The PDK used here is ASAP7 with modified .lib files: the timing, capacitance and power values were changed, while the .lef, .gds and wire RC files are unchanged. All results below are for the modified .lib, and differ from what the original PDK gives.

`src/rtl/gen1_tx_os_scheduler_pkg.sv`:
```
// Shared definitions for the Gen1 TX symbol scheduler.
//   - FSM state encoding gen1_tx_sched_e
//   - SKP ordered-set symbols and length
//   - register bundle used by the top-level D/Q struct register
//   - helpers for PIPE width decoding and SKP beat generation
package gen1_tx_os_scheduler_pkg;

  localparam int unsigned SKP_OS_LEN = 4;
  localparam logic [7:0]  SYM_COM    = 8'hBC;
  localparam logic [7:0]  SYM_SKP    = 8'h1C;

  typedef enum logic [1:0] {
    ST_IDLE = 2'd0,
    ST_TLP  = 2'd1,
    ST_OS   = 2'd2,
    ST_SKP  = 2'd3
  } gen1_tx_sched_e;

  // Everything the scheduler keeps between cycles, including the registered outputs.
  typedef struct packed {
    gen1_tx_sched_e state;
    logic [1:0]     skp_idx;
    logic [2:0]     nbytes;
    logic [31:0]    data;
    logic [3:0]     k;
    logic           valid;
    logic           underrun;
  } sched_regs_t;

  // Bytes per beat; unsupported widths behave like 8 bits.
  function automatic logic [2:0] width_bytes(input logic [5:0] pipe_width);
    logic [2:0] nb;
    case (pipe_width)
      6'd16:   nb = 3'd2;
      6'd32:   nb = 3'd4;
      default: nb = 3'd1;
    endcase
    return nb;
  endfunction

  // One bit per active byte lane.
  function automatic logic [3:0] lane_mask(input logic [2:0] nbytes);
    logic [3:0] m;
    case (nbytes)
      3'd2:    m = 4'h3;
      3'd4:    m = 4'hF;
      default: m = 4'h1;
    endcase
    return m;
  endfunction

  // Expand a lane mask to a 32-bit data mask.
  function automatic logic [31:0] lane_bits(input logic [3:0] m);
    return {{8{m[3]}}, {8{m[2]}}, {8{m[1]}}, {8{m[0]}}};
  endfunction

  // Index of the final SKP beat for a given beat width.
  function automatic logic [1:0] skp_last_idx(input logic [2:0] nbytes);
    logic [1:0] idx;
    case (nbytes)
      3'd2:    idx = 2'd1;
      3'd4:    idx = 2'd0;
      default: idx = 2'd3;
    endcase
    return idx;
  endfunction

  // SKP beat: COM only in the very first symbol, SKP elsewhere, unused lanes 0.
  function automatic logic [31:0] skp_beat_data(input logic [1:0] idx, input logic [2:0] nbytes);
    logic [31:0] d;
    d = 32'd0;
    for (int b = 0; b < int'(SKP_OS_LEN); b++) begin
      if (b < int'(nbytes)) begin
        d[b*8 +: 8] = ((idx == 2'd0) && (b == 0)) ? SYM_COM : SYM_SKP;
      end else begin
        d[b*8 +: 8] = 8'h00;
      end
    end
    return d;
  endfunction

endpackage

```
`src/rtl/gen1_tx_os_scheduler_if.sv`:
```
// Handshake/bus bundle of the Gen1 TX scheduler.
// Signal suffixes are from the scheduler's point of view:
//   tlp_*   link-layer beat stream (ready driven by scheduler)
//   os_*    LTSSM ordered-set beat stream (ready driven by scheduler)
//   data_*  symbol stream towards the scrambler
// master = sources/sink around the scheduler, slave = the scheduler.
interface gen1_tx_os_scheduler_if;
  logic [31:0] tlp_data_i;
  logic [3:0]  tlp_k_i;
  logic        tlp_valid_i;
  logic        tlp_eop_i;
  logic        tlp_ready_o;
  logic [31:0] os_data_i;
  logic [3:0]  os_k_i;
  logic        os_valid_i;
  logic        os_last_i;
  logic        os_ready_o;
  logic [31:0] data_out_o;
  logic [3:0]  data_k_out_o;
  logic        data_valid_o;

  modport master (
    output tlp_data_i, tlp_k_i, tlp_valid_i, tlp_eop_i,
    output os_data_i, os_k_i, os_valid_i, os_last_i,
    input  tlp_ready_o, os_ready_o,
    input  data_out_o, data_k_out_o, data_valid_o
  );

  modport slave (
    input  tlp_data_i, tlp_k_i, tlp_valid_i, tlp_eop_i,
    input  os_data_i, os_k_i, os_valid_i, os_last_i,
    output tlp_ready_o, os_ready_o,
    output data_out_o, data_k_out_o, data_valid_o
  );
endinterface

```
`src/rtl/gen1_tx_os_scheduler_skp_interval_timer.sv`:
```
// SKP interval timer: counts symbol times and flags when a SKP OS is due.
// Ports:
//   clk_i, rst_i  clock, synchronous active-high reset
//   inc_i         symbol times elapsed this cycle (bytes per beat)
//   clear_i       COM beat emitted this cycle: reload count, drop pending
//   pending_o     interval elapsed and not yet served (sticky)
module skp_interval_timer #(
  parameter int unsigned SKP_INTERVAL = 1180,
  parameter int unsigned CNT_W        = 12
) (
  input  logic       clk_i,
  input  logic       rst_i,
  input  logic [2:0] inc_i,
  input  logic       clear_i,
  output logic       pending_o
);
  localparam logic [CNT_W-1:0] THRESH  = CNT_W'(SKP_INTERVAL);
  localparam logic [CNT_W-1:0] CNT_MAX = {CNT_W{1'b1}};

  logic [CNT_W-1:0] count_q, count_d;
  logic             pending_q, pending_d;
  logic [CNT_W:0]   sum_s;

  // Saturating count; the reload on clear also wins over the threshold.
  always_comb begin
    sum_s = {1'b0, count_q} + (CNT_W+1)'(inc_i);
    if (clear_i) begin
      count_d   = CNT_W'(inc_i);
      pending_d = 1'b0;
    end else begin
      if (sum_s > {1'b0, CNT_MAX}) begin
        count_d = CNT_MAX;
      end else begin
        count_d = sum_s[CNT_W-1:0];
      end
      // Compared on the next value so pending aligns with the count crossing.
      pending_d = pending_q | (count_d >= THRESH);
    end
  end

  // Count and pending registers.
  always_ff @(posedge clk_i) begin
    if (rst_i) begin
      count_q   <= {CNT_W{1'b0}};
      pending_q <= 1'b0;
    end else begin
      count_q   <= count_d;
      pending_q <= pending_d;
    end
  end

  assign pending_o = pending_q;
endmodule

```
`src/rtl/gen1_tx_os_scheduler.sv`:
```
// Gen1 TX symbol scheduler placed in front of the scrambler.
// Merges link-layer beats, LTSSM ordered sets and periodic SKP ordered sets into one
// continuous symbol stream; empty cycles carry logical idle (data 0, k 0).
// Ports:
//   clk_i, rst_i    clock, synchronous active-high reset
//   pipe_width_i    8/16/32 bits per beat (others behave as 8), sampled in ST_IDLE only
//   skp_enable_i    allows SKP emission; pending is held while low
//   bus             tlp/os sources with ready, symbol stream out (1-cycle latency)
//   skp_pending_o   SKP interval elapsed, not yet served
//   underrun_o      one-cycle pulse aligned with the idle beat of a mid-packet source gap
module gen1_tx_os_scheduler
  import gen1_tx_os_scheduler_pkg::*;
#(
  parameter int unsigned SKP_INTERVAL = 1180,
  parameter int unsigned CNT_W        = 12
) (
  input  logic                    clk_i,
  input  logic                    rst_i,
  input  logic [5:0]              pipe_width_i,
  input  logic                    skp_enable_i,
  gen1_tx_os_scheduler_if.slave   bus,
  output logic                    skp_pending_o,
  output logic                    underrun_o
);
  localparam sched_regs_t REGS_RST = '{
    state:    ST_IDLE,
    skp_idx:  2'd0,
    nbytes:   3'd1,
    data:     32'd0,
    k:        4'd0,
    valid:    1'b0,
    underrun: 1'b0
  };

  sched_regs_t regs_q, regs_d;
  logic        pending_s;
  logic        skp_go_s;
  logic        tlp_rdy_s;
  logic        os_rdy_s;
  logic [2:0]  nb_live_s;
  logic [2:0]  nb_eff_s;
  logic [31:0] dmask_s;
  logic [3:0]  kmask_s;

  skp_interval_timer #(
    .SKP_INTERVAL (SKP_INTERVAL),
    .CNT_W        (CNT_W)
  ) u_timer (
    .clk_i     (clk_i),
    .rst_i     (rst_i),
    .inc_i     (nb_eff_s),
    .clear_i   (skp_go_s),
    .pending_o (pending_s)
  );

  // Width in force: live input while idle, frozen copy inside a packet/OS/SKP.
  always_comb begin
    nb_live_s = width_bytes(pipe_width_i);
    nb_eff_s  = (regs_q.state == ST_IDLE) ? nb_live_s : regs_q.nbytes;
    kmask_s   = lane_mask(nb_eff_s);
    dmask_s   = lane_bits(kmask_s);
  end

  // Arbitration, FSM next state and next output beat.
  always_comb begin
    regs_d          = regs_q;
    regs_d.valid    = 1'b1;
    regs_d.underrun = 1'b0;
    regs_d.data     = 32'd0;
    regs_d.k        = 4'd0;
    skp_go_s        = 1'b0;
    tlp_rdy_s       = 1'b0;
    os_rdy_s        = 1'b0;
    case (regs_q.state)
      ST_IDLE: begin
        regs_d.nbytes  = nb_live_s;
        regs_d.skp_idx = 2'd0;
        if (pending_s && skp_enable_i) begin
          skp_go_s    = 1'b1;
          regs_d.data = skp_beat_data(2'd0, nb_live_s);
          regs_d.k    = kmask_s;
          if (nb_live_s == 3'd4) begin
            regs_d.state = ST_IDLE;
          end else begin
            regs_d.state   = ST_SKP;
            regs_d.skp_idx = 2'd1;
          end
        end else if (bus.os_valid_i) begin
          os_rdy_s     = 1'b1;
          regs_d.data  = bus.os_data_i & dmask_s;
          regs_d.k     = bus.os_k_i & kmask_s;
          regs_d.state = bus.os_last_i ? ST_IDLE : ST_OS;
        end else if (bus.tlp_valid_i) begin
          tlp_rdy_s    = 1'b1;
          regs_d.data  = bus.tlp_data_i & dmask_s;
          regs_d.k     = bus.tlp_k_i & kmask_s;
          regs_d.state = bus.tlp_eop_i ? ST_IDLE : ST_TLP;
        end else begin
          regs_d.state = ST_IDLE;
        end
      end
      ST_TLP: begin
        // Packets run to completion; SKP waits for the next idle decision.
        tlp_rdy_s = 1'b1;
        if (bus.tlp_valid_i) begin
          regs_d.data  = bus.tlp_data_i & dmask_s;
          regs_d.k     = bus.tlp_k_i & kmask_s;
          regs_d.state = bus.tlp_eop_i ? ST_IDLE : ST_TLP;
        end else begin
          regs_d.underrun = 1'b1;
          regs_d.state    = ST_TLP;
        end
      end
      ST_OS: begin
        os_rdy_s = 1'b1;
        if (bus.os_valid_i) begin
          regs_d.data  = bus.os_data_i & dmask_s;
          regs_d.k     = bus.os_k_i & kmask_s;
          regs_d.state = bus.os_last_i ? ST_IDLE : ST_OS;
        end else begin
          regs_d.underrun = 1'b1;
          regs_d.state    = ST_OS;
        end
      end
      ST_SKP: begin
        regs_d.data = skp_beat_data(regs_q.skp_idx, regs_q.nbytes);
        regs_d.k    = kmask_s;
        if (regs_q.skp_idx == skp_last_idx(regs_q.nbytes)) begin
          regs_d.skp_idx = 2'd0;
          regs_d.state   = ST_IDLE;
        end else begin
          regs_d.skp_idx = regs_q.skp_idx + 2'd1;
          regs_d.state   = ST_SKP;
        end
      end
      default: begin
        regs_d.skp_idx = 2'd0;
        regs_d.state   = ST_IDLE;
      end
    endcase
  end

  // State and registered output beat.
  always_ff @(posedge clk_i) begin
    if (rst_i) begin
      regs_q <= REGS_RST;
    end else begin
      regs_q <= regs_d;
    end
  end

  assign bus.tlp_ready_o  = tlp_rdy_s & ~rst_i;
  assign bus.os_ready_o   = os_rdy_s & ~rst_i;
  assign bus.data_out_o   = regs_q.data;
  assign bus.data_k_out_o = regs_q.k;
  assign bus.data_valid_o = regs_q.valid;
  assign underrun_o       = regs_q.underrun;
  assign skp_pending_o    = pending_s;
endmodule
```
`src/flat_wrapper.sv`:
```
// flat-port wrapper written by rule: the top's interface ports become plain ports
module gen1_tx_os_scheduler_flat import gen1_tx_os_scheduler_pkg::*;
#(
  parameter int unsigned SKP_INTERVAL = 1180,
  parameter int unsigned CNT_W        = 12
)
  (clk_i, rst_i, pipe_width_i, skp_enable_i, skp_pending_o, underrun_o, bus_tlp_data_i, bus_tlp_k_i, bus_tlp_valid_i, bus_tlp_eop_i, bus_os_data_i, bus_os_k_i, bus_os_valid_i, bus_os_last_i, bus_tlp_ready_o, bus_os_ready_o, bus_data_out_o, bus_data_k_out_o, bus_data_valid_o);
  gen1_tx_os_scheduler_if bus_i ();
  input  logic clk_i;
  input  logic rst_i;
  input  logic [5:0] pipe_width_i;
  input  logic skp_enable_i;
  output logic skp_pending_o;
  output logic underrun_o;
  input wire logic [$bits(bus_i.tlp_data_i)-1:0] bus_tlp_data_i;
  input wire logic [$bits(bus_i.tlp_k_i)-1:0] bus_tlp_k_i;
  input wire logic [$bits(bus_i.tlp_valid_i)-1:0] bus_tlp_valid_i;
  input wire logic [$bits(bus_i.tlp_eop_i)-1:0] bus_tlp_eop_i;
  input wire logic [$bits(bus_i.os_data_i)-1:0] bus_os_data_i;
  input wire logic [$bits(bus_i.os_k_i)-1:0] bus_os_k_i;
  input wire logic [$bits(bus_i.os_valid_i)-1:0] bus_os_valid_i;
  input wire logic [$bits(bus_i.os_last_i)-1:0] bus_os_last_i;
  output wire logic [$bits(bus_i.tlp_ready_o)-1:0] bus_tlp_ready_o;
  output wire logic [$bits(bus_i.os_ready_o)-1:0] bus_os_ready_o;
  output wire logic [$bits(bus_i.data_out_o)-1:0] bus_data_out_o;
  output wire logic [$bits(bus_i.data_k_out_o)-1:0] bus_data_k_out_o;
  output wire logic [$bits(bus_i.data_valid_o)-1:0] bus_data_valid_o;
  assign bus_i.tlp_data_i = bus_tlp_data_i;
  assign bus_i.tlp_k_i = bus_tlp_k_i;
  assign bus_i.tlp_valid_i = bus_tlp_valid_i;
  assign bus_i.tlp_eop_i = bus_tlp_eop_i;
  assign bus_i.os_data_i = bus_os_data_i;
  assign bus_i.os_k_i = bus_os_k_i;
  assign bus_i.os_valid_i = bus_os_valid_i;
  assign bus_i.os_last_i = bus_os_last_i;
  assign bus_tlp_ready_o = bus_i.tlp_ready_o;
  assign bus_os_ready_o = bus_i.os_ready_o;
  assign bus_data_out_o = bus_i.data_out_o;
  assign bus_data_k_out_o = bus_i.data_k_out_o;
  assign bus_data_valid_o = bus_i.data_valid_o;
  gen1_tx_os_scheduler #(.SKP_INTERVAL(SKP_INTERVAL), .CNT_W(CNT_W)) u_core (.clk_i(clk_i), .rst_i(rst_i), .pipe_width_i(pipe_width_i), .skp_enable_i(skp_enable_i), .bus(bus_i), .skp_pending_o(skp_pending_o), .underrun_o(underrun_o));
endmodule
```
`config.mk`:
```
export PLATFORM = asap7
export DESIGN_NAME = gen1_tx_os_scheduler_flat
export DESIGN_NICKNAME = d
export VERILOG_FILES = /design/src/rtl/gen1_tx_os_scheduler_pkg.sv /design/src/rtl/gen1_tx_os_scheduler_if.sv /design/src/rtl/gen1_tx_os_scheduler_skp_interval_timer.sv /design/src/rtl/gen1_tx_os_scheduler.sv /design/src/flat_wrapper.sv
export SDC_FILE = /design/constraint.sdc
export NUM_CORES = 1
export LEC_CHECK = 0
export BUFFER_PORTS_ARGS = -buffer_cell BUFx2_ASAP7_75t_R
export CAP_MARGIN = 15
export CORE_MARGIN = 1
export CORE_UTILIZATION = 50
export CORNER = WC
export DETAILED_ROUTE_END_ITERATION = 12
export GPL_TIMING_DRIVEN = 0
export PLACE_DENSITY = 0.89
export SETUP_SLACK_MARGIN = 50.0
export SKIP_LAST_GASP = 1
export SLEW_MARGIN = 15
export SYNTH_ARGS = -nofsm -noshare
export SYNTH_HDL_FRONTEND = slang
export SYNTH_SLANG_ARGS = --single-unit
export WC_NLDM_LIB_FILES = /design/modified/asap7sc7p5t_AO_RVT_SS_nldm_211120.lib /design/modified/asap7sc7p5t_INVBUF_RVT_SS_nldm_220122.lib /design/modified/asap7sc7p5t_OA_RVT_SS_nldm_211120.lib /design/modified/asap7sc7p5t_SIMPLE_RVT_SS_nldm_211120.lib /design/modified/asap7sc7p5t_SEQ_RVT_SS_nldm_220123.lib
```
`constraint.sdc`:
```
# times in ps, capacitances in fF
create_clock -name clk_i -period 820 [get_ports clk_i]
set_input_delay 82 -clock clk_i [delete_from_list [all_inputs] [get_ports clk_i]]
set_output_delay 82 -clock clk_i [all_outputs]
set_load 1 [all_outputs]
```
`asap7_excerpts/config.mk`:
```
# Some lines of asap7/config.mk
# The design's config.mk overrides what is set with ?=.
export DONT_USE_CELLS          = *x1p*_ASAP7* *xp*_ASAP7*
export DONT_USE_CELLS          += SDF* ICG*
export IO_PLACER_H             ?= M4
export IO_PLACER_V             ?= M5
export PLACE_DENSITY ?= 0.60
export MIN_ROUTING_LAYER       ?= M2
export MIN_CLK_ROUTING_LAYER   ?= M4
export MAX_ROUTING_LAYER       ?= M7
```
`asap7_excerpts/tech.lef`:
```
# Some lines of asap7/lef/asap7_tech_1x_201209.lef
LAYER M1
  TYPE ROUTING ;
  DIRECTION VERTICAL ;
  PITCH 0.036 ;
  WIDTH 0.018 ;
END M1
LAYER M2
  TYPE ROUTING ;
  DIRECTION HORIZONTAL ;
  WIDTH 0.018 ;
  PITCH 0.045 0.036 ;
END M2
LAYER M3
  TYPE ROUTING ;
  DIRECTION VERTICAL ;
  PITCH 0.036 ;
  WIDTH 0.018 ;
END M3
LAYER M4
  TYPE ROUTING ;
  DIRECTION HORIZONTAL ;
  PITCH 0.048 ;
  WIDTH 0.024 ;
END M4
LAYER M5
  TYPE ROUTING ;
  DIRECTION VERTICAL ;
  PITCH 0.048 ;
  WIDTH 0.024 ;
END M5
LAYER M6
  TYPE ROUTING ;
  DIRECTION HORIZONTAL ;
  PITCH 0.064 ;
  WIDTH 0.032 ;
END M6
LAYER M7
  TYPE ROUTING ;
  DIRECTION VERTICAL ;
  PITCH 0.064 ;
  WIDTH 0.032 ;
  TYPE ROUTING ;
  DIRECTION VERTICAL ;
END M7
# Some lines of asap7/lef/asap7sc7p5t_28_R_1x_220121a.lef
SITE asap7sc7p5t
  CLASS CORE ;
  SIZE 0.054 BY 0.270 ;
END asap7sc7p5t
```
`asap7_excerpts/setRC.tcl`:
```
# Some lines of asap7/setRC.tcl
# kohm/um and fF/um, for estimates until the routed wires are extracted.
set_layer_rc -layer M2 -resistance 4.62311E-02 -capacitance 1.84542E-01
set_layer_rc -layer M3 -resistance 3.63251E-02 -capacitance 1.53955E-01
set_layer_rc -layer M4 -resistance 2.03083E-02 -capacitance 1.89434E-01
set_layer_rc -layer M5 -resistance 1.93005E-02 -capacitance 1.71593E-01
set_layer_rc -layer M6 -resistance 1.18619E-02 -capacitance 1.76146E-01
set_layer_rc -layer M7 -resistance 1.25311E-02 -capacitance 1.47030E-01
set_wire_rc -signal -resistance 3.23151E-02 -capacitance 1.73323E-01
set_wire_rc -clock -resistance 5.13971E-02 -capacitance 1.44549E-01
```
`asap7_excerpts/modified/cells.lib`:
```
/* Modified .lib (not the original ASAP7 values) */
/* An excerpt, not the whole library; the values are the modified ones that the flow read. It holds,
   for a selection of cell families, the type with the most total area after synthesis (run 1). It
   also covers part of the worst setup path after layout (run 1). Delay tables are given for some
   arcs of that path, cut to the rows and columns near its slews and loads. Where several tables fit
   an arc's edges, the slowest sets its delay; tables that set no delay on this path are left out.
   Further tables are examples, with their first few index points only. All files have the units and
   conditions of the first. Everything else is left out. */
/* /design/modified/asap7sc7p5t_AO_RVT_SS_nldm_211120.lib (modified) */
library (asap7sc7p5t_AO_RVT_SS_nldm_211120) {
  delay_model : table_lookup;
  capacitive_load_unit (1,ff);
  leakage_power_unit : "1pW";
  time_unit : "1ps";
  voltage_unit : "1V";
  nom_voltage : 0.63;
  lu_table_template (delay_template_7x7_x1) {
    variable_1 : input_net_transition;
    variable_2 : total_output_net_capacitance;
  }
  cell (AO22x1_ASAP7_75t_R) {
    area : 0.13122;
    leakage_power () {
      value : 815.465;
    }
    pin (Y) {
      direction : output;
      function : "(A1 * A2) + (B1 * B2)";
    }
    pin (A1) {
      direction : input;
      capacitance : 0.423846;
    }
    pin (A2) {
      direction : input;
      capacitance : 0.464428;
    }
    pin (B1) {
      direction : input;
      capacitance : 0.451168;
    }
    pin (B2) {
      direction : input;
      capacitance : 0.482365;
    }
  }
  cell (AO31x2_ASAP7_75t_R) {
    area : 0.23328;
    pin (Y) {
      direction : output;
      function : "(A1 * A2 * A3) + (B)";
      timing () {
        related_pin : "A3";
        timing_sense : positive_unate;
        timing_type : combinational;
        cell_fall (delay_template_7x7_x1) {
          index_1 ("20, 40");
          index_2 ("1.44, 2.88");
          values ( \
            "44.9959, 51.193", \
            "51.4207, 57.6406" \
          );
        }
      }
    }
    pin (A1) {
      direction : input;
      capacitance : 1.25032;
    }
    pin (A2) {
      direction : input;
      capacitance : 1.1617;
    }
    pin (A3) {
      direction : input;
      capacitance : 1.15032;
    }
    pin (B) {
      direction : input;
      capacitance : 1.04825;
    }
  }
}
/* /design/modified/asap7sc7p5t_INVBUF_RVT_SS_nldm_220122.lib (modified) */
library (asap7sc7p5t_INVBUF_RVT_SS_nldm_211120) {
  lu_table_template (delay_template_7x7_x1) {
    variable_1 : input_net_transition;
    variable_2 : total_output_net_capacitance;
  }
  power_lut_template (power_template_7x7_x1) {
    variable_1 : input_transition_time;
    variable_2 : total_output_net_capacitance;
  }
  cell (BUFx2_ASAP7_75t_R) {
    area : 0.0729;
    leakage_power () {
      value : 1263.55;
    }
    pin (Y) {
      direction : output;
      function : "A";
      internal_power () {
        related_pin : "A";
        rise_power (power_template_7x7_x1) {
          index_1 ("5, 10");
          index_2 ("1.44, 2.88");
          values ( \
            "0.194446, 0.203303", \
            "0.191758, 0.200318" \
          );
        }
      }
    }
    pin (A) {
      direction : input;
      capacitance : 0.47611;
    }
  }
  cell (BUFx6f_ASAP7_75t_R) {
    area : 0.1458;
    pin (Y) {
      direction : output;
      function : "A";
      timing () {
        related_pin : "A";
        timing_sense : positive_unate;
        timing_type : combinational;
        cell_fall (delay_template_7x7_x1) {
          index_1 ("20, 40");
          index_2 ("2.88, 5.76, 11.52");
          values ( \
            "27.3678, 30.5829, 35.9462", \
            "33.9044, 37.1414, 42.4766" \
          );
        }
      }
    }
    pin (A) {
      direction : input;
      capacitance : 1.05209;
    }
  }
  cell (INVx1_ASAP7_75t_R) {
    area : 0.04374;
    leakage_power () {
      value : 671.8;
    }
    pin (Y) {
      direction : output;
      function : "!A";
      timing () {
        related_pin : "A";
        timing_sense : negative_unate;
        timing_type : combinational;
        cell_rise (delay_template_7x7_x1) {
          index_1 ("5, 10");
          index_2 ("0.72, 1.44, 2.88");
          values ( \
            "12.8175, 18.8641, 30.8035", \
            "15.1001, 21.1884, 33.1415" \
          );
        }
      }
    }
    pin (A) {
      direction : input;
      capacitance : 0.549828;
    }
  }
}
/* /design/modified/asap7sc7p5t_OA_RVT_SS_nldm_211120.lib (modified) */
library (asap7sc7p5t_OA_RVT_SS_nldm_211120) {
  lu_table_template (delay_template_7x7_x1) {
    variable_1 : input_net_transition;
    variable_2 : total_output_net_capacitance;
  }
  power_lut_template (power_template_7x7_x1) {
    variable_1 : input_transition_time;
    variable_2 : total_output_net_capacitance;
  }
  cell (OA211x2_ASAP7_75t_R) {
    area : 0.11664;
    pin (Y) {
      direction : output;
      function : "(A1 * B * C) + (A2 * B * C)";
      timing () {
        related_pin : "B";
        timing_sense : positive_unate;
        timing_type : combinational;
        when : "(A1 * A2 * C)";
        cell_fall (delay_template_7x7_x1) {
          index_1 ("5, 10, 20, 40");
          index_2 ("1.44, 2.88");
          values ( \
            "65.8443, 73.6043", \
            "67.9611, 75.7428", \
            "71.9644, 79.7428", \
            "80.7449, 88.518" \
          );
        }
      }
    }
    pin (A1) {
      direction : input;
      capacitance : 0.475144;
    }
    pin (A2) {
      direction : input;
      capacitance : 0.505473;
    }
    pin (B) {
      direction : input;
      capacitance : 0.383189;
    }
    pin (C) {
      direction : input;
      capacitance : 0.393914;
    }
  }
  cell (OA21x2_ASAP7_75t_R) {
    area : 0.10206;
    leakage_power () {
      value : 1996.54;
    }
    pin (Y) {
      direction : output;
      function : "(A1 * B) + (A2 * B)";
      internal_power () {
        related_pin : "B";
        when : "(!A1 * A2)";
        rise_power (power_template_7x7_x1) {
          index_1 ("5, 10");
          index_2 ("1.44, 2.88, 5.76");
          values ( \
            "0.130771, 0.136516, 0.141868", \
            "0.128942, 0.134484, 0.139928" \
          );
        }
      }
    }
    pin (A1) {
      direction : input;
      capacitance : 0.538655;
    }
    pin (A2) {
      direction : input;
      capacitance : 0.57007;
    }
    pin (B) {
      direction : input;
      capacitance : 0.558188;
    }
  }
}
/* /design/modified/asap7sc7p5t_SIMPLE_RVT_SS_nldm_211120.lib (modified) */
library (asap7sc7p5t_SIMPLE_RVT_SS_nldm_211120) {
  lu_table_template (delay_template_7x7_x1) {
    variable_1 : input_net_transition;
    variable_2 : total_output_net_capacitance;
  }
  cell (AND2x2_ASAP7_75t_R) {
    area : 0.08748;
    leakage_power () {
      value : 1242.15;
    }
    pin (Y) {
      direction : output;
      function : "(A * B)";
      timing () {
        related_pin : "A";
        timing_sense : positive_unate;
        timing_type : combinational;
        cell_fall (delay_template_7x7_x1) {
          index_1 ("80, 160");
          index_2 ("1.44, 2.88");
          values ( \
            "70.2279, 76.6374", \
            "91.2684, 98.3042" \
          );
        }
      }
    }
    pin (A) {
      direction : input;
      capacitance : 0.447496;
    }
    pin (B) {
      direction : input;
      capacitance : 0.490388;
    }
  }
  cell (FAx1_ASAP7_75t_R) {
    area : 0.20412;
    leakage_power () {
      value : 2328;
    }
    pin (CON) {
      direction : output;
      function : "(!A * !B) + (!A * !CI) + (!B * !CI)";
      timing () {
        related_pin : "B";
        timing_sense : negative_unate;
        timing_type : combinational;
        when : "(!A * CI)";
        cell_rise (delay_template_7x7_x1) {
          index_1 ("5, 10, 20, 40");
          index_2 ("0.72, 1.44");
          values ( \
            "50.082, 65.113", \
            "51.8742, 66.9528", \
            "56.0809, 71.2996", \
            "65.6174, 80.827" \
          );
        }
      }
    }
    pin (SN) {
      direction : output;
      function : "(A * B * !CI) + (A * !B * CI) + (!A * B * CI) + (!A * !B * !CI)";
    }
    pin (A) {
      direction : input;
      capacitance : 1.54691;
    }
    pin (B) {
      direction : input;
      capacitance : 1.69259;
    }
    pin (CI) {
      direction : input;
      capacitance : 1.28441;
    }
  }
  cell (NAND2x1_ASAP7_75t_R) {
    area : 0.08748;
    leakage_power () {
      value : 907.711;
    }
    pin (Y) {
      direction : output;
      function : "(!A) + (!B)";
      timing () {
        related_pin : "A";
        timing_sense : negative_unate;
        timing_type : combinational;
        cell_rise (delay_template_7x7_x1) {
          index_1 ("5, 10, 20");
          index_2 ("0.72, 1.44, 2.88");
          values ( \
            "20.9837, 27.6374, 40.6643", \
            "23.2886, 29.9994, 43.0804", \
            "28.2479, 34.9179, 47.9993" \
          );
        }
      }
    }
    pin (A) {
      direction : input;
      capacitance : 1.07288;
    }
    pin (B) {
      direction : input;
      capacitance : 1.07236;
    }
  }
  cell (NOR2x1_ASAP7_75t_R) {
    area : 0.08748;
    leakage_power () {
      value : 960.296;
    }
    pin (Y) {
      direction : output;
      function : "(!A * !B)";
      timing () {
        related_pin : "A";
        timing_sense : negative_unate;
        timing_type : combinational;
        cell_rise (delay_template_7x7_x1) {
          index_1 ("5, 10, 20");
          index_2 ("0.72, 1.44, 2.88");
          values ( \
            "14.5025, 19.3386, 28.9052", \
            "16.1999, 21.0719, 30.6778", \
            "19.1383, 24.0467, 33.7111" \
          );
        }
      }
    }
    pin (A) {
      direction : input;
      capacitance : 0.883793;
    }
    pin (B) {
      direction : input;
      capacitance : 0.898315;
    }
  }
  cell (OR3x1_ASAP7_75t_R) {
    area : 0.08748;
    leakage_power () {
      value : 733.061;
    }
    pin (Y) {
      direction : output;
      function : "(A) + (B) + (C)";
    }
    pin (A) {
      direction : input;
      capacitance : 0.730408;
    }
    pin (B) {
      direction : input;
      capacitance : 0.679501;
    }
    pin (C) {
      direction : input;
      capacitance : 0.680194;
    }
  }
  cell (OR4x1_ASAP7_75t_R) {
    area : 0.10206;
    pin (Y) {
      direction : output;
      function : "(A) + (B) + (C) + (D)";
      timing () {
        related_pin : "B";
        timing_sense : positive_unate;
        timing_type : combinational;
        cell_fall (delay_template_7x7_x1) {
          index_1 ("10, 20, 40");
          index_2 ("0.72, 1.44");
          values ( \
            "49.5586, 55.3085", \
            "51.184, 56.939", \
            "54.8241, 60.5681" \
          );
        }
      }
    }
    pin (A) {
      direction : input;
      capacitance : 0.736804;
    }
    pin (B) {
      direction : input;
      capacitance : 0.67814;
    }
    pin (C) {
      direction : input;
      capacitance : 0.672784;
    }
    pin (D) {
      direction : input;
      capacitance : 0.698178;
    }
  }
  cell (XNOR2x2_ASAP7_75t_R) {
    area : 0.16038;
    leakage_power () {
      value : 2099.17;
    }
    pin (Y) {
      direction : output;
      function : "(A * B) + (!A * !B)";
      timing () {
        related_pin : "B";
        timing_sense : negative_unate;
        timing_type : combinational;
        when : "!A";
        cell_fall (delay_template_7x7_x1) {
          index_1 ("5, 10, 20, 40");
          index_2 ("1.44, 2.88");
          values ( \
            "43.0986, 47.8086", \
            "44.4627, 49.1746", \
            "46.9993, 51.7016", \
            "51.5469, 56.257" \
          );
        }
      }
    }
    pin (A) {
      direction : input;
      capacitance : 1.00143;
    }
    pin (B) {
      direction : input;
      capacitance : 0.953258;
    }
  }
}
/* /design/modified/asap7sc7p5t_SEQ_RVT_SS_nldm_220123.lib (modified) */
library (asap7sc7p5t_SEQ_RVT_SS_nldm_220123) {
  lu_table_template (delay_template_7x7) {
    variable_1 : input_net_transition;
    variable_2 : total_output_net_capacitance;
  }
  power_lut_template (passive_power_template_7x1) {
    variable_1 : input_transition_time;
  }
  cell (DFFHQNx1_ASAP7_75t_R) {
    area : 0.2916;
    leakage_power () {
      value : 1888.94;
    }
    pin (QN) {
      direction : output;
      function : "IQN";
      timing () {
        related_pin : "CLK";
        timing_sense : non_unate;
        timing_type : rising_edge;
        cell_fall (delay_template_7x7) {
          index_1 ("20, 40, 80");
          index_2 ("2.88, 5.76, 11.52");
          values ( \
            "147.471, 176.812, 224.766", \
            "157.99, 187.336, 235.377", \
            "174.353, 203.696, 251.753" \
          );
        }
      }
    }
    pin (CLK) {
      direction : input;
      capacitance : 0.509167;
      internal_power () {
        when : "(!D * !QN)";
        fall_power (passive_power_template_7x1) {
          index_1 ("5, 10");
          values ( \
            "0.803318, 0.799574" \
          );
        }
      }
    }
    pin (D) {
      direction : input;
      capacitance : 0.598188;
    }
    ff (IQN,IQNN) {
      clocked_on : "CLK";
      next_state : "!D";
    }
  }
}
```
Results with the modified .lib:
After elaboration in Yosys (flattened, before gate mapping)
Index checks and enable logic that the tools add are counted.

storage, ports and cells
  input bits = 85
  word-level logic and storage cells = 94
  flip-flop bits (word level) = 58

operators by class
  muxes and demuxes = 48
  bitwise operators = 8
  equality and inequality tests = 11
  reduce and logical (&&, ||, !) cells = 5
  add/sub/neg operators = 2
  $lt $le $gt $ge = 10

operators with widths
  operator                                                          count
  2-to-1 mux 36 bit                                                 4
  one-hot mux 36 bit (4 select lines)                               1
  AND 32 bit                                                        2
  2-to-1 mux 5 bit                                                  6
  2-to-1 mux 12 bit                                                 2
  2-to-1 mux 8 bit                                                  3
  2-to-1 mux 2 bit                                                  9
  adder 12 x 3 -> 13 bit                                            1
  greater-than comparator 13 x 12 -> 1 bit (second input constant)  1
  >= comparator 12 x 11 -> 1 bit (second input constant)            1
  less-than comparator 1 x 3 -> 1 bit (first input constant)        4
  less-than comparator 2 x 3 -> 1 bit (first input constant)        4
  2-to-1 mux 1 bit                                                  12
  equality test 3 bit (second input constant)                       3
  AND 4 bit                                                         2
  one-hot mux 2 bit (2 select lines)                                2
  one-hot mux 2 bit (4 select lines)                                1
  one-hot mux 4 bit (2 select lines)                                1
  equality test 3 x 2 -> 1 bit (second input constant)              2
  equality test 6 x 5 -> 1 bit (second input constant)              1
  equality test 6 bit (second input constant)                       1
  2-to-1 mux 3 bit                                                  2
  one-hot mux 1 bit (2 select lines)                                3
  one-hot mux 3 bit (2 select lines)                                1
  12 further kinds                                                  15

Logic depth before layout (Yosys ltp)
Gate-level depths: netlist (run 1).

  depth after elaboration = 10
  gate-level depth with buffers = 12

Hierarchy
From an unflattened synthesis (run 1), not the netlist that was laid out.

unflattened totals
  cell total of the unflattened synthesis = 444
  area total of the unflattened synthesis = 51.701 um2

by module, submodules not included
  module                seq. area each (um2)  cells each  times used  area an instance (um2)
  gen1_tx_os_scheduler  13.122                346         1           39.774
  skp_interval_timer    3.791                 98          1           11.926

Worst setup path before layout (run 1)
OpenSTA, ideal clock, no wires.

  kind = register -> register
  from = reg u_core.regs_q[43] (netlist bit)
  to = reg u_core.u_timer.pending_q (netlist: u_core.u_timer.pending_o)
  path slack = 133.6 ps
  cell stages (with the launch flop) = 13
  clock period less this slack = 686.4 ps
  arrival time = 640.1 ps
  data required time = 773.8 ps
  buffers on the path = 2
  path through = DFFHQNx1 > BUFx6f > NAND2x2 > AND2x2 > AO21x1 > BUFx6f > FAx1 > XNOR2x2 > XNOR2x2 > AND4x2 > OR4x1 > AO21x1 > AO31x2

on the way
  longest elaborated chain between the ends = 8
  elaborated cells on any way between the ends = 10

ends and longest elaborated chain
  element                                   line                                                    RTL
  from (decl)                               gen1_tx_os_scheduler.sv:35                              sched_regs_t regs_q, regs_d;
  from (signal assigned)                    gen1_tx_os_scheduler.sv:148                             regs_q <= regs_d;
  zero test 2 bit (*)                       gen1_tx_os_scheduler.sv:59, gen1_tx_os_scheduler.sv:74
  2-to-1 mux 3 bit                          n/a
  adder 12 x 3 -> 13 bit                    gen1_tx_os_scheduler_skp_interval_timer.sv:26           sum_s = {1'b0, count_q} + (CNT_W+1)'(inc_i);
  greater-than comparator 13 x 12 -> 1 bit  gen1_tx_os_scheduler_skp_interval_timer.sv:31           if (sum_s > {1'b0, CNT_MAX}) begin
  2-to-1 mux 12 bit                         gen1_tx_os_scheduler_skp_interval_timer.sv:31
  2-to-1 mux 12 bit                         gen1_tx_os_scheduler_skp_interval_timer.sv:27           if (clear_i) begin
  >= comparator 12 x 11 -> 1 bit            gen1_tx_os_scheduler_skp_interval_timer.sv:37           pending_d = pending_q | (count_d >= THRESH);
  OR 1 bit                                  gen1_tx_os_scheduler_skp_interval_timer.sv:37
  to (signal assigned)                      gen1_tx_os_scheduler_skp_interval_timer.sv:48           pending_q <= pending_d;
  to (decl)                                 gen1_tx_os_scheduler_skp_interval_timer.sv:21           logic pending_q, pending_d;

Mark *: on every way between the ends. The rest lies on a longest branch, timed or not. The select of a mux whose other input is x is not followed.
A chain may end at the register's enable or synchronous reset.

Worst setup path in the final report (run 1)
  from = reg u_core.regs_q[39] (netlist bit)
  to = reg u_core.u_timer.pending_q (netlist: u_core.u_timer.pending_o)

on the way
  longest elaborated chain between the ends = 7

ends and longest elaborated chain
  element                                   line
  2-to-1 mux 3 bit (*)                      n/a
  adder 12 x 3 -> 13 bit (*)                gen1_tx_os_scheduler_skp_interval_timer.sv:26
  greater-than comparator 13 x 12 -> 1 bit  gen1_tx_os_scheduler_skp_interval_timer.sv:31
  2-to-1 mux 12 bit (*)                     gen1_tx_os_scheduler_skp_interval_timer.sv:31
  2-to-1 mux 12 bit (*)                     gen1_tx_os_scheduler_skp_interval_timer.sv:27
  >= comparator 12 x 11 -> 1 bit (*)        gen1_tx_os_scheduler_skp_interval_timer.sv:37
  OR 1 bit (*)                              gen1_tx_os_scheduler_skp_interval_timer.sv:37

Marked as above.

Cells and area after synthesis (run 1), for the excerpt's cell types
instances and area
  library cell                   count  area (um2)
  DFFHQNx1                       58     16.913
  OA21x2                         36     3.674
  BUFx2                          50     3.645
  AND2x2                         41     3.587
  AO22x1                         22     2.887
  INVx1                          59     2.581
  NOR2x1                         12     1.050
  XNOR2x2                        6      0.962
  OA211x2                        8      0.933
  NAND2x1                        8      0.700
  OR3x1                          6      0.525
  BUFx6f                         3      0.437
  OR4x1                          4      0.408
  AO31x2                         1      0.233
  FAx1                           1      0.204
  types not in the excerpt (29)  108    12.043
  total                          423    50.782

Slew, load and delay along the final worst setup path (run 1)
With extracted wires. A load is pins plus wire; the timer also models wire resistance, so a delay can differ from the table's value at that load.

launch
  kind = register -> register
  clock arrival at the launching flip-flop = 86.3 ps

arcs
  library cell  arc        edges         wire delay to the input (ps)  input slew (ps)  load capacitance (fF)  arc delay (ps)  arrival at the output (ps)
  DFFHQNx1      CLK to QN  rise to fall  0.0                           47.4             5.16                   183.8           270.1
  AND2x2        A to Y     fall to fall  0.3                           122.1            0.69                   77.8            348.2
  AO21x1        B to Y     fall to fall  0.0                           21.1             1.07                   49.8            398.0
  BUFx6f        A to Y     fall to fall  0.0                           24.8             7.37                   33.4            431.5
  FAx1          B to CON   fall to rise  0.6                           19.5             1.03                   62.3            494.4
  XNOR2x2       B to Y     rise to rise  0.1                           121.3            1.24                   51.9            546.3
  XNOR2x2       B to Y     rise to fall  0.2                           18.0             2.01                   48.3            594.8
  OA211x2       B to Y     fall to fall  0.1                           18.5             0.81                   68.0            662.9
  OR4x1         B to Y     fall to fall  0.1                           26.1             0.87                   53.4            716.4
  AO21x1        A2 to Y    fall to fall  0.1                           21.5             1.18                   47.9            764.4
  AO31x2        A3 to Y    fall to fall  0.0                           26.6             0.67                   43.8            808.3

at the end point
  arrival time = 808.3 ps
  data required time = 908.9 ps
  path slack = 100.6 ps

Results with the modified .lib:
==> run_summary.xml, run 1 <==
<?xml version="1.0" encoding="UTF-8"?>
<metrics>
  <group name="run_status">
    <metric name="run_status" unit="">completed</metric>
  </group>
  <group name="sta">
    <metric name="totalNegativeSetupSlack" unit="ps">0</metric>
    <metric name="max-slew-margin-rel" unit="">0.548</metric>
    <metric name="clock-skew-final" unit="ps">9.21</metric>
    <metric name="setup_viol" unit="">0</metric>
    <metric name="finalCriticalPeriod" unit="ps">719</metric>
    <metric name="achievable-frequency" unit="GHz">1.39</metric>
    <metric name="report.final.hold_viol_count" unit="">0</metric>
    <metric name="grt_setup_unrepaired" unit="">no</metric>
    <metric name="post-route-period-util" unit="">0.877</metric>
    <metric name="worst_slew_pin_slew" unit="ps">145</metric>
    <metric name="final-max-slew-violation-count" unit="">0</metric>
  </group>
  <group name="finish">
    <metric name="register_area" unit="um^2">16.9</metric>
    <metric name="area_delta_synth_final" unit="%">25.4</metric>
    <metric name="drive_gt1_frac" unit="">0.548</metric>
    <metric name="final_nets" unit="">643</metric>
    <metric name="antennaDiodeCount" unit="">0</metric>
    <metric name="number_of_fill_cells_in_the_layout" unit="">488</metric>
    <metric name="design_area" unit="um^2">63.7</metric>
    <metric name="postLayoutCoreUtil" unit="">0.635</metric>
    <metric name="multi_input_comb_area" unit="um^2">26.7</metric>
  </group>
  <group name="global_routing">
    <metric name="globalRouteOverflowTotal" unit="">0</metric>
    <metric name="groute.usage.overall" unit="">0.0942</metric>
    <metric name="grt_start_max_net_pins" unit="">11</metric>
    <metric name="via_count_of_the_first_global_routing_pass" unit="">4038</metric>
    <metric name="first_pass_grt_wire_length" unit="mm">1.81</metric>
  </group>
  <group name="routing">
    <metric name="vias" unit="">4210</metric>
    <metric name="detail_route.iter0.violations" unit="">135</metric>
    <metric name="m3RoutedLength" unit="um">513</metric>
    <metric name="vias_per_cell" unit="">6.62</metric>
    <metric name="drtAntennaViolNets" unit="">0</metric>
    <metric name="route.m4.wl" unit="um">144</metric>
    <metric name="m2Wirelength" unit="um">371</metric>
    <metric name="routed_wl" unit="mm">1.12</metric>
    <metric name="post-route-drc-count" unit="">0</metric>
    <metric name="wire_per_inst" unit="um">1.77</metric>
    <metric name="drt_pre_antenna_iters" unit="">4</metric>
  </group>
  <group name="clock_network">
    <metric name="cts-buffers-inserted" unit="">9</metric>
    <metric name="postCtsSetupRepairBufs" unit="">0</metric>
    <metric name="cts_sinks" unit="">58</metric>
    <metric name="clkTransAtPathRegs" unit="ps">47</metric>
    <metric name="cts_tree" unit="">done</metric>
    <metric name="clock_latency" unit="ps">89</metric>
    <metric name="h_tree_depth" unit="">3</metric>
    <metric name="post_cts_resized" unit="">0</metric>
    <metric name="cell_at_the_root_of_the_clock_tree" unit="">BUFx2_ASAP7_75t_R</metric>
    <metric name="cts-root-to-sink-buffers" unit="">2</metric>
    <metric name="cts_hold_repair.buffers" unit="">0</metric>
  </group>
  <group name="logic_synthesis">
    <metric name="synthesis.area" unit="um^2">50.8</metric>
    <metric name="postSynth.topFlopCell" unit="">DFFHQNx1_ASAP7_75t_R</metric>
    <metric name="syn-num-nets" unit="">509</metric>
    <metric name="synthesis.yosys.warnings" unit="">1</metric>
    <metric name="post_synth_num_cell_types" unit="">44</metric>
    <metric name="ys_async_sr_fraction" unit="">0</metric>
    <metric name="postSynthCellCount" unit="">423</metric>
    <metric name="postSynthRegisterBits" unit="">58</metric>
    <metric name="post_synthesis_mean_instance_area" unit="um^2">0.120</metric>
    <metric name="synth_seq_area_share" unit="">0.333</metric>
  </group>
  <group name="floorplanning">
    <metric name="ios" unit="">126</metric>
    <metric name="initial_core_util" unit="">0.506</metric>
    <metric name="core_region_area" unit="um^2">100</metric>
    <metric name="fp-row-count" unit="">37</metric>
    <metric name="floorplan.die_area" unit="um^2">146</metric>
    <metric name="dieHeight" unit="um">12.1</metric>
    <metric name="die_w" unit="um">12.1</metric>
  </group>
  <group name="power_and_ir_drop">
    <metric name="cellPowerDensity" unit="nW/um^2">3600</metric>
    <metric name="total_leakage_power" unit="nW">602</metric>
    <metric name="worst_ir_drop_vdd" unit="V">0.00135</metric>
  </group>
  <group name="setup_path">
    <metric name="setup.worst_path.class" unit="">reg -&gt; reg</metric>
    <metric name="critPathRequiredTime" unit="ps">909</metric>
    <metric name="worst-endpoint-arrival" unit="ps">808</metric>
    <metric name="cp-end-kind" unit="">register</metric>
    <metric name="maximum_fanout_along_the_worst_path" unit="">7</metric>
    <metric name="startpoint_type_of_the_worst_setup_path" unit="">register</metric>
  </group>
  <group name="worst_hold_path">
    <metric name="holdCritPathClass" unit="">in -&gt; reg</metric>
  </group>
  <group name="place">
    <metric name="globalplace.congestion" unit="">0.585</metric>
    <metric name="dpl_cell_area" unit="um^2">61.9</metric>
    <metric name="placement.io_buffers" unit="">123</metric>
    <metric name="place_hpwl" unit="um">899</metric>
  </group>
  <group name="flow_run">
    <metric name="max-cap-violations" unit="">0</metric>
  </group>
</metrics>
[final cells by class]
| cell class | count | share of cell area |
|---|---|---|
| Timing Repair Buffer | 123 | 0.141 |
| Multi-Input combinational cell | 248 | 0.419 |
| Inverter | 59 | 0.0405 |
| Clock inverter | 2 | 0.00275 |
| Tap cell | 74 | 0.0339 |
| Clock buffer | 14 | 0.0254 |
| Buffer | 58 | 0.0723 |
| Sequential cell | 58 | 0.266 |
[power by group]
group | internal [W] | switching [W] | leakage (nW)
clock | 0.0000377 | 0.0000268 | 21.6
sequential | 0.000123 | 0.00000169 | 90.7
combinational | 0.0000240 | 0.0000158 | 490
total | 0.000184 | 0.0000443 | 602
[metrics by stage]
stage / hold slack (ps) / power, W / cells / worst slack (ps)
3_5_place_dp: 118 / 0.000169 / 620 / 111
3_3_place_gp: 118 / 0.000169 / 620 / 113
6_report: 10.8 / 0.000229 / 636 / 101
5_1_grt: 7.49 / 0.000233 / 636 / 86.5
2_1_floorplan: 111 / 0.000157 / 423 / 134
4_1_cts: 8.56 / 0.000229 / 636 / 103
[Yosys cell counts (2+ instances only)]
cell type	instances	area, um^2
AO21x1_ASAP7_75t_R	24	2.10
AND3x1_ASAP7_75t_R	17	1.49
BUFx3_ASAP7_75t_R	2	0.175
AOI21x1_ASAP7_75t_R	4	0.467
AO221x1_ASAP7_75t_R	6	0.875
OR4x1_ASAP7_75t_R	4	0.408
NOR2x1_ASAP7_75t_R	12	1.05
XNOR2x2_ASAP7_75t_R	6	0.962
AO32x1_ASAP7_75t_R	18	2.10
INVx1_ASAP7_75t_R	59	2.58
AND4x2_ASAP7_75t_R	2	0.233
OR2x2_ASAP7_75t_R	3	0.262
OA22x2_ASAP7_75t_R	2	0.292
NAND2x1_ASAP7_75t_R	8	0.700
BUFx6f_ASAP7_75t_R	3	0.437
BUFx4f_ASAP7_75t_R	3	0.350
XOR2x2_ASAP7_75t_R	2	0.321
OAI21x1_ASAP7_75t_R	2	0.233
OR3x1_ASAP7_75t_R	6	0.525
AO22x1_ASAP7_75t_R	22	2.89
AND2x2_ASAP7_75t_R	41	3.59
OA211x2_ASAP7_75t_R	8	0.933
AOI211x1_ASAP7_75t_R	2	0.350
OA21x2_ASAP7_75t_R	36	3.67
DFFHQNx1_ASAP7_75t_R	58	16.9
BUFx2_ASAP7_75t_R	50	3.65
AND4x1_ASAP7_75t_R	6	0.612
[flip-flops by register name, indices dropped and copies added, names as in the netlist]
| register | cells |
|---|---|
| u_core.u_timer.pending_o | 1 |
| u_core.u_timer.count_q | 12 |
| u_core.bus.data_k_out_o | 4 |
| u_core.bus.data_out_o | 32 |
| u_core.underrun_o | 1 |
| u_core.regs_q | 7 |
| u_core.bus.data_valid_o | 1 |
[critical path, cell delays in order (launching register included)]
cell and delay (ps):
DFFHQNx1_ASAP7_75t_R 184, AND2x2_ASAP7_75t_R 78, AO21x1_ASAP7_75t_R 50, BUFx6f_ASAP7_75t_R 33
FAx1_ASAP7_75t_R 62, XNOR2x2_ASAP7_75t_R 52, XNOR2x2_ASAP7_75t_R 48, OA211x2_ASAP7_75t_R 68
OR4x1_ASAP7_75t_R 53, AO21x1_ASAP7_75t_R 48, AO31x2_ASAP7_75t_R 44
[final timing paths]
check | startpoint | endpoint | slack, ps | cells past startpoint
worst min-delay path | rst_i | u_core.regs_q[39] | 11 | 2
worst max register to register | u_core.regs_q[39] | u_core.u_timer.pending_o | 101 | 10
worst max-delay path | u_core.regs_q[39] | u_core.u_timer.pending_o | 101 | 10
worst min register to register | u_core.u_timer.count_q[7] | u_core.u_timer.count_q[7] | 159 | 2
[routing by layer]
layer | share of wire | up-vias | GRT usage
M7 | 0 | - | 0
M6 | 0 | 0 | 0
M5 | 0.084 | 0 | 0.0570
M4 | 0.13 | 91 | 0.0240
M3 | 0.46 | 368 | 0.178
M2 | 0.33 | 2062 | 0.207
M1 | - | 1689 | -
[cells by family after synthesis]
kind of cell | Yosys count | synth area share
buf+inv | 117 | 0.142
simple gates | 109 | 0.203
fa+ha+maj | 2 | 0.00660
flops | 58 | 0.333
xor+xnor | 9 | 0.0287
compound gates | 128 | 0.287
[cells in the final DEF (no fill, tap or decap), types with 2 or more instances in the layout]
master,synthesis,final
BUFx6f_ASAP7_75t_R,3,6
AO21x1_ASAP7_75t_R,24,24
BUFx12f_ASAP7_75t_R,0,2
AO221x1_ASAP7_75t_R,6,6
AND2x2_ASAP7_75t_R,41,41
OR3x1_ASAP7_75t_R,6,6
AO32x1_ASAP7_75t_R,18,18
OAI21x1_ASAP7_75t_R,2,2
XNOR2x2_ASAP7_75t_R,6,6
AOI211x1_ASAP7_75t_R,2,2
AND4x1_ASAP7_75t_R,6,6
OR4x1_ASAP7_75t_R,4,4
AOI21x1_ASAP7_75t_R,4,4
DFFHQNx1_ASAP7_75t_R,58,58
AND3x1_ASAP7_75t_R,17,17
OA21x2_ASAP7_75t_R,36,36
BUFx2_ASAP7_75t_R,50,182
BUFx4f_ASAP7_75t_R,3,3
OA22x2_ASAP7_75t_R,2,2
AND4x2_ASAP7_75t_R,2,2
NOR2x1_ASAP7_75t_R,12,12
NAND2x1_ASAP7_75t_R,8,8
OR2x2_ASAP7_75t_R,3,3
BUFx3_ASAP7_75t_R,2,2
AO22x1_ASAP7_75t_R,22,22
INVx1_ASAP7_75t_R,59,59
XOR2x2_ASAP7_75t_R,2,2
OA211x2_ASAP7_75t_R,8,8
Note: power is estimated with default switching activity, not from simulation.
==> run 2: changes to the inputs <==
MAX_ROUTING_LAYER = M5   (was not set)
Results with the modified .lib:
==> run 2 against run 1 <==
Total power is essentially flat. Critical path depth did not move. Sequential cell count unchanged. Clock-buffer cell count did not move. First-iteration DRC count decreased by 3.0%. Largest cell class unchanged. Fmax rose by 0.14%.
==> run_summary.xml, run 2 (synthesized netlist as in run 1, its figures left out) <==
<?xml version="1.0" encoding="UTF-8"?>
<metrics>
  <group name="run_status">
    <metric name="run_status" unit="">completed</metric>
  </group>
  <group name="routing">
    <metric name="vias_per_cell" unit="">6.65</metric>
    <metric name="post-route-drc-count" unit="">0</metric>
    <metric name="drtAntennaViolNets" unit="">0</metric>
    <metric name="wire_per_inst" unit="um">1.77</metric>
    <metric name="routed_wl" unit="mm">1.12</metric>
    <metric name="detail_route.iter0.violations" unit="">131</metric>
    <metric name="drt_pre_antenna_iters" unit="">5</metric>
    <metric name="vias" unit="">4231</metric>
  </group>
  <group name="floorplanning">
    <metric name="dieHeight" unit="um">12.1</metric>
    <metric name="initial_core_util" unit="">0.506</metric>
    <metric name="die_w" unit="um">12.1</metric>
    <metric name="ios" unit="">126</metric>
    <metric name="fp-row-count" unit="">37</metric>
    <metric name="core_region_area" unit="um^2">100</metric>
    <metric name="floorplan.die_area" unit="um^2">146</metric>
  </group>
  <group name="global_routing">
    <metric name="globalRouteOverflowTotal" unit="">0</metric>
    <metric name="via_count_of_the_first_global_routing_pass" unit="">4013</metric>
    <metric name="grt_start_max_net_pins" unit="">11</metric>
    <metric name="first_pass_grt_wire_length" unit="mm">1.82</metric>
    <metric name="groute.usage.overall" unit="">0.123</metric>
  </group>
  <group name="setup_path">
    <metric name="setup.worst_path.class" unit="">reg -&gt; reg</metric>
    <metric name="startpoint_type_of_the_worst_setup_path" unit="">register</metric>
    <metric name="worst-endpoint-arrival" unit="ps">807</metric>
    <metric name="maximum_fanout_along_the_worst_path" unit="">7</metric>
    <metric name="critPathRequiredTime" unit="ps">909</metric>
    <metric name="cp-end-kind" unit="">register</metric>
  </group>
  <group name="finish">
    <metric name="area_delta_synth_final" unit="%">25.4</metric>
    <metric name="number_of_flip_flops_under_the_largest_register_name" unit="">32</metric>
    <metric name="stdcell_count" unit="">636</metric>
    <metric name="layout_common_cells" unit="">BUFx2_ASAP7_75t_R (182), INVx1_ASAP7_75t_R (59), DFFHQNx1_ASAP7_75t_R (58), AND2x2_ASAP7_75t_R (41), OA21x2_ASAP7_75t_R (36)</metric>
    <metric name="antennaDiodeCount" unit="">0</metric>
    <metric name="final_common_cell" unit="">BUFx2_ASAP7_75t_R</metric>
    <metric name="final_nets" unit="">643</metric>
    <metric name="drive_gt1_frac" unit="">0.548</metric>
  </group>
  <group name="sta">
    <metric name="finalCriticalPeriod" unit="ps">718</metric>
    <metric name="achievable-frequency" unit="GHz">1.39</metric>
    <metric name="worst_slew_pin_slew" unit="ps">145</metric>
    <metric name="max-slew-margin-rel" unit="">0.548</metric>
    <metric name="report.final.hold_viol_count" unit="">0</metric>
    <metric name="clock-skew-final" unit="ps">8.77</metric>
    <metric name="post-route-period-util" unit="">0.876</metric>
    <metric name="setup_viol" unit="">0</metric>
    <metric name="final-max-slew-violation-count" unit="">0</metric>
    <metric name="totalNegativeSetupSlack" unit="ps">0</metric>
    <metric name="post-route-worst-setup-slack" unit="ps">102</metric>
    <metric name="grt_setup_unrepaired" unit="">no</metric>
  </group>
  <group name="clock_network">
    <metric name="post_cts_resized" unit="">0</metric>
    <metric name="cts_sinks" unit="">58</metric>
    <metric name="cts_tree" unit="">done</metric>
    <metric name="cts_hold_repair.buffers" unit="">0</metric>
    <metric name="h_tree_depth" unit="">3</metric>
    <metric name="postCtsSetupRepairBufs" unit="">0</metric>
    <metric name="cts-root-to-sink-buffers" unit="">2</metric>
    <metric name="clkTransAtPathRegs" unit="ps">47</metric>
    <metric name="clock_latency" unit="ps">88</metric>
    <metric name="cts-buffers-inserted" unit="">9</metric>
    <metric name="cell_at_the_root_of_the_clock_tree" unit="">BUFx2_ASAP7_75t_R</metric>
  </group>
  <group name="place">
    <metric name="place_hpwl" unit="um">899</metric>
    <metric name="post-place-cells" unit="">620</metric>
    <metric name="placement.io_buffers" unit="">123</metric>
    <metric name="pre_cts_ws" unit="ps">111</metric>
    <metric name="globalplace.congestion" unit="">0.671</metric>
  </group>
  <group name="flow_run">
    <metric name="max-cap-violations" unit="">0</metric>
  </group>
  <group name="power_and_ir_drop">
    <metric name="worst_ir_drop_vdd" unit="V">0.00135</metric>
    <metric name="cellPowerDensity" unit="nW/um^2">3600</metric>
    <metric name="total_leakage_power" unit="nW">602</metric>
  </group>
  <group name="worst_hold_path">
    <metric name="holdCritPathClass" unit="">in -&gt; reg</metric>
  </group>
</metrics>
-- run 2: worst max-delay path, stage by stage, from the launching register on --
cell and delay [ps]:
DFFHQNx1_ASAP7_75t_R 183, AND2x2_ASAP7_75t_R 78, AO21x1_ASAP7_75t_R 50, BUFx6f_ASAP7_75t_R 33
FAx1_ASAP7_75t_R 63, XNOR2x2_ASAP7_75t_R 52, XNOR2x2_ASAP7_75t_R 48, OA211x2_ASAP7_75t_R 68
OR4x1_ASAP7_75t_R 53, AO21x1_ASAP7_75t_R 48, AO31x2_ASAP7_75t_R 44
-- run 2: area by class of cell --
class	count	area (um^2)
Tap cell	74	2.16
Multi-Input combinational cell	248	26.7
Buffer	58	4.61
Sequential cell	58	16.9
Clock buffer	14	1.62
Fill cell	488	36.6
Inverter	59	2.58
Clock inverter	2	0.175
Timing Repair Buffer	123	8.97
-- run 2: worst paths after layout --
check | startpoint | end | slack (ps) | depth (start not counted)
hold / removal | rst_i | u_core.regs_q[39] | 10 | 2
setup / recovery | u_core.regs_q[39] | u_core.u_timer.pending_o | 102 | 10
setup reg to reg | u_core.regs_q[39] | u_core.u_timer.pending_o | 102 | 10
hold reg to reg | u_core.u_timer.count_q[7] | u_core.u_timer.count_q[7] | 159 | 2
-- run 2: layer usage --
| metal | track usage | vias to the layer above | routed length (um) |
|---|---|---|---|
| M1 | - | 1689 | - |
| M2 | 0.207 | 2091 | 375 |
| M3 | 0.178 | 346 | 512 |
| M4 | 0.0243 | 105 | 140 |
| M5 | 0.0565 | 0 | 97 |
| M6 | - | 0 | 0 |
| M7 | - | - | 0 |
-- run 2: through the flow --
stage | power, W | utilization | instance area, um^2 | hold WS (ps)
after floorplan | 0.000157 | - | 50.8 | 111
after global placement | 0.000169 | 0.617 | 61.9 | 118
after detailed placement | 0.000169 | 0.617 | 61.9 | 118
after CTS | 0.000229 | 0.635 | 63.7 | 8.54
after global routing | 0.000233 | 0.635 | 63.7 | 7.53
final | 0.000229 | 0.635 | 63.7 | 10.2
-- run 2: where the power goes --
part           switching [W]  internal, W  total (W)
clock              0.0000267    0.0000377  0.0000644
combinational      0.0000158    0.0000240  0.0000404
sequential        0.00000167     0.000123   0.000124
total              0.0000443     0.000184   0.000229
==> run 3: changes to the inputs <==
REMOVE_ABC_BUFFERS = 1   (was not set)
Results with the modified .lib:
==> run 3 against run 2 <==
Global-route usage fell by 0.62 points. Clock power fell by 14%. Sequential share of layout area rose by 1.6 points. Die area did not move. Hold slack got worse by 0.94 ps. Sequential power barely moved. First-iteration DRC count fell by 25%. Clock-buffer cell count fell by 2. Critical path type unchanged. Largest cell class unchanged.
==> run_summary.xml, run 3 (synthesized netlist as in run 1, its figures left out) <==
<?xml version="1.0" encoding="UTF-8"?>
<metrics>
  <group name="run_status">
    <metric name="run_status" unit="">completed</metric>
  </group>
  <group name="floorplanning">
    <metric name="floorplan.die_area" unit="um^2">146</metric>
    <metric name="initial_core_util" unit="">0.506</metric>
    <metric name="die_w" unit="um">12.1</metric>
    <metric name="core_region_area" unit="um^2">100</metric>
    <metric name="fp-row-count" unit="">37</metric>
    <metric name="ios" unit="">126</metric>
    <metric name="dieHeight" unit="um">12.1</metric>
  </group>
  <group name="finish">
    <metric name="area_delta_synth_final" unit="%">18.4</metric>
    <metric name="number_of_flip_flops_under_the_largest_register_name" unit="">32</metric>
    <metric name="final_common_cell" unit="">BUFx2_ASAP7_75t_R</metric>
    <metric name="layout_common_cells" unit="">BUFx2_ASAP7_75t_R (134), INVx1_ASAP7_75t_R (58), DFFHQNx1_ASAP7_75t_R (56), AND2x2_ASAP7_75t_R (41), OA21x2_ASAP7_75t_R (36)</metric>
    <metric name="final_nets" unit="">596</metric>
    <metric name="design_area" unit="um^2">60.1</metric>
    <metric name="antennaDiodeCount" unit="">0</metric>
    <metric name="drive_gt1_frac" unit="">0.518</metric>
    <metric name="number_of_fill_cells_in_the_layout" unit="">501</metric>
  </group>
  <group name="routing">
    <metric name="post-route-drc-count" unit="">0</metric>
    <metric name="drtAntennaViolNets" unit="">0</metric>
    <metric name="drt_pre_antenna_iters" unit="">4</metric>
    <metric name="vias_per_cell" unit="">6.83</metric>
    <metric name="vias" unit="">4023</metric>
    <metric name="detail_route.iter0.violations" unit="">98</metric>
    <metric name="routed_wl" unit="mm">1.08</metric>
    <metric name="wire_per_inst" unit="um">1.84</metric>
  </group>
  <group name="global_routing">
    <metric name="grt_start_max_net_pins" unit="">20</metric>
    <metric name="groute.usage.overall" unit="">0.117</metric>
    <metric name="via_count_of_the_first_global_routing_pass" unit="">3726</metric>
    <metric name="first_pass_grt_wire_length" unit="mm">1.72</metric>
    <metric name="globalRouteOverflowTotal" unit="">0</metric>
  </group>
  <group name="power_and_ir_drop">
    <metric name="cellPowerDensity" unit="nW/um^2">3630</metric>
    <metric name="total_leakage_power" unit="nW">539</metric>
    <metric name="totalPowerFinal" unit="W">0.000218</metric>
    <metric name="worst_ir_drop_vdd" unit="V">0.00156</metric>
  </group>
  <group name="place">
    <metric name="dpl_cell_area" unit="um^2">57.8</metric>
    <metric name="globalplace.congestion" unit="">0.663</metric>
    <metric name="placement.io_buffers" unit="">125</metric>
    <metric name="place_hpwl" unit="um">835</metric>
  </group>
  <group name="setup_path">
    <metric name="cp-end-kind" unit="">register</metric>
    <metric name="maximum_fanout_along_the_worst_path" unit="">9</metric>
    <metric name="critPathTopFamily" unit="">compound AO/OA/AOI/OAI gates</metric>
    <metric name="path_buf_inv" unit="">1</metric>
    <metric name="critPathRequiredTime" unit="ps">882</metric>
    <metric name="timing.critical_path.cells" unit="">BUFx6f -&gt; NAND2x2 -&gt; AO21x1 -&gt; AO21x2 -&gt; FAx1 -&gt; XNOR2x2 -&gt; XNOR2x2 -&gt; AND4x2 -&gt; OR4x1 -&gt; AO21x1 -&gt; AO31x2</metric>
    <metric name="crit-reg2reg-launch" unit="">u_core.regs_q[43]</metric>
    <metric name="worst-endpoint-arrival" unit="ps">807</metric>
    <metric name="cpMaxStageDelayCell" unit="">DFFHQNx2_ASAP7_75t_R</metric>
    <metric name="setup.worst_path.class" unit="">reg -&gt; reg</metric>
    <metric name="cp_slowest_stage_delay" unit="ps">150</metric>
    <metric name="worst_setup_path_startpoint" unit="">u_core.regs_q[43]</metric>
    <metric name="startpoint_type_of_the_worst_setup_path" unit="">register</metric>
  </group>
  <group name="clock_network">
    <metric name="cts-buffers-inserted" unit="">9</metric>
    <metric name="cts_tree" unit="">done</metric>
    <metric name="cell_at_the_root_of_the_clock_tree" unit="">BUFx2_ASAP7_75t_R</metric>
    <metric name="cts-root-to-sink-buffers" unit="">2</metric>
    <metric name="h_tree_depth" unit="">3</metric>
    <metric name="cts_sinks" unit="">58</metric>
    <metric name="cts_hold_repair.buffers" unit="">0</metric>
    <metric name="clock_latency" unit="ps">91</metric>
    <metric name="clkTransAtPathRegs" unit="ps">50</metric>
  </group>
  <group name="sta">
    <metric name="clock-skew-final" unit="ps">9.75</metric>
    <metric name="max-slew-margin-rel" unit="">0.235</metric>
    <metric name="grt_setup_unrepaired" unit="">no</metric>
    <metric name="finalCriticalPeriod" unit="ps">745</metric>
    <metric name="setup_viol" unit="">0</metric>
    <metric name="final-max-slew-violation-count" unit="">0</metric>
    <metric name="post-route-period-util" unit="">0.909</metric>
    <metric name="worst_slew_pin_slew" unit="ps">245</metric>
    <metric name="report.final.hold_viol_count" unit="">0</metric>
    <metric name="achievable-frequency" unit="GHz">1.34</metric>
  </group>
  <group name="worst_hold_path">
    <metric name="holdCritPathClass" unit="">in -&gt; reg</metric>
    <metric name="hold_path_startpoint" unit="">rst_i</metric>
  </group>
  <group name="flow_run">
    <metric name="max-cap-violations" unit="">0</metric>
  </group>
</metrics>
[run 3: cell count changes in the layout (fill, tap and decap cells not counted), sizes merged]
cell / change
BUF: -49
INV: +2
[run 3: final timing paths]
kind | slack, ps | cells past startpoint | end
hold reg to reg | 160 | 2 | u_core.u_timer.count_q[7]
setup reg to reg | 75 | 11 | u_core.u_timer.pending_o
setup / recovery | 75 | 11 | u_core.u_timer.pending_o
hold / removal | 9 | 2 | u_core.regs_q[39]
[run 3: per-layer routing]
metal / share of wire / wire length [um] / vias up / track usage
M7: 0 / 0 / - / -
M6: 0 / 0 / 0 / -
M5: 0.077 / 83 / 0 / 0.0525
M4: 0.13 / 137 / 87 / 0.0300
M3: 0.45 / 483 / 332 / 0.163
M2: 0.35 / 378 / 2008 / 0.199
M1: - / - / 1596 / -
[run 3: per-stage QoR]
| stage | worst slack, ps | util | hold slack [ps] | setup TNS [ps] | instances |
|---|---|---|---|---|---|
| 6_report | 74.5 | 0.599 | 9.29 | 0 | 589 |
| 5_1_grt | 55.5 | 0.599 | 1.61 | 0 | 589 |
| 4_1_cts | 61.3 | 0.595 | 8.09 | 0 | 585 |
| 3_5_place_dp | -71.2 | 0.576 | 123 | -453 | 566 |
| 3_3_place_gp | -133 | 0.573 | 122 | -1683 | 564 |
| 2_1_floorplan | -61.8 | - | 71.0 | -202 | 365 |
[run 3: final cells by class]
class,count,area (um^2),share of cell area
Clock inverter,4,0.321,0.00533
Inverter,59,2.60,0.0432
Sequential cell,58,16.9,0.282
Timing Repair Buffer,134,10.1,0.168
Multi-Input combinational cell,248,26.8,0.446
Tap cell,74,2.16,0.0359
Clock buffer,12,1.21,0.0201
[run 3: repair_timing]
item                                    CTS  global route
pin swaps                                 1             1
endpoints found under the setup margin   23             2
setup buffers                             3             4
gates cloned                              0             0
resized for setup                         4             0
[run 3: worst register-to-register path, stage delays in order (launching register included)]
cell                  delay (ps)
DFFHQNx2_ASAP7_75t_R         150
BUFx6f_ASAP7_75t_R            43
NAND2x2_ASAP7_75t_R           37
AO21x1_ASAP7_75t_R            54
AO21x2_ASAP7_75t_R            74
FAx1_ASAP7_75t_R              74
XNOR2x2_ASAP7_75t_R           62
XNOR2x2_ASAP7_75t_R           40
AND4x2_ASAP7_75t_R            68
OR4x1_ASAP7_75t_R             27
AO21x1_ASAP7_75t_R            45
AO31x2_ASAP7_75t_R            45
[run 3: where the power goes]
part           switching, W   total, W  internal, W
clock             0.0000268  0.0000551    0.0000282
combinational     0.0000149  0.0000380    0.0000227
sequential       0.00000236   0.000125     0.000123
total             0.0000441   0.000218     0.000174
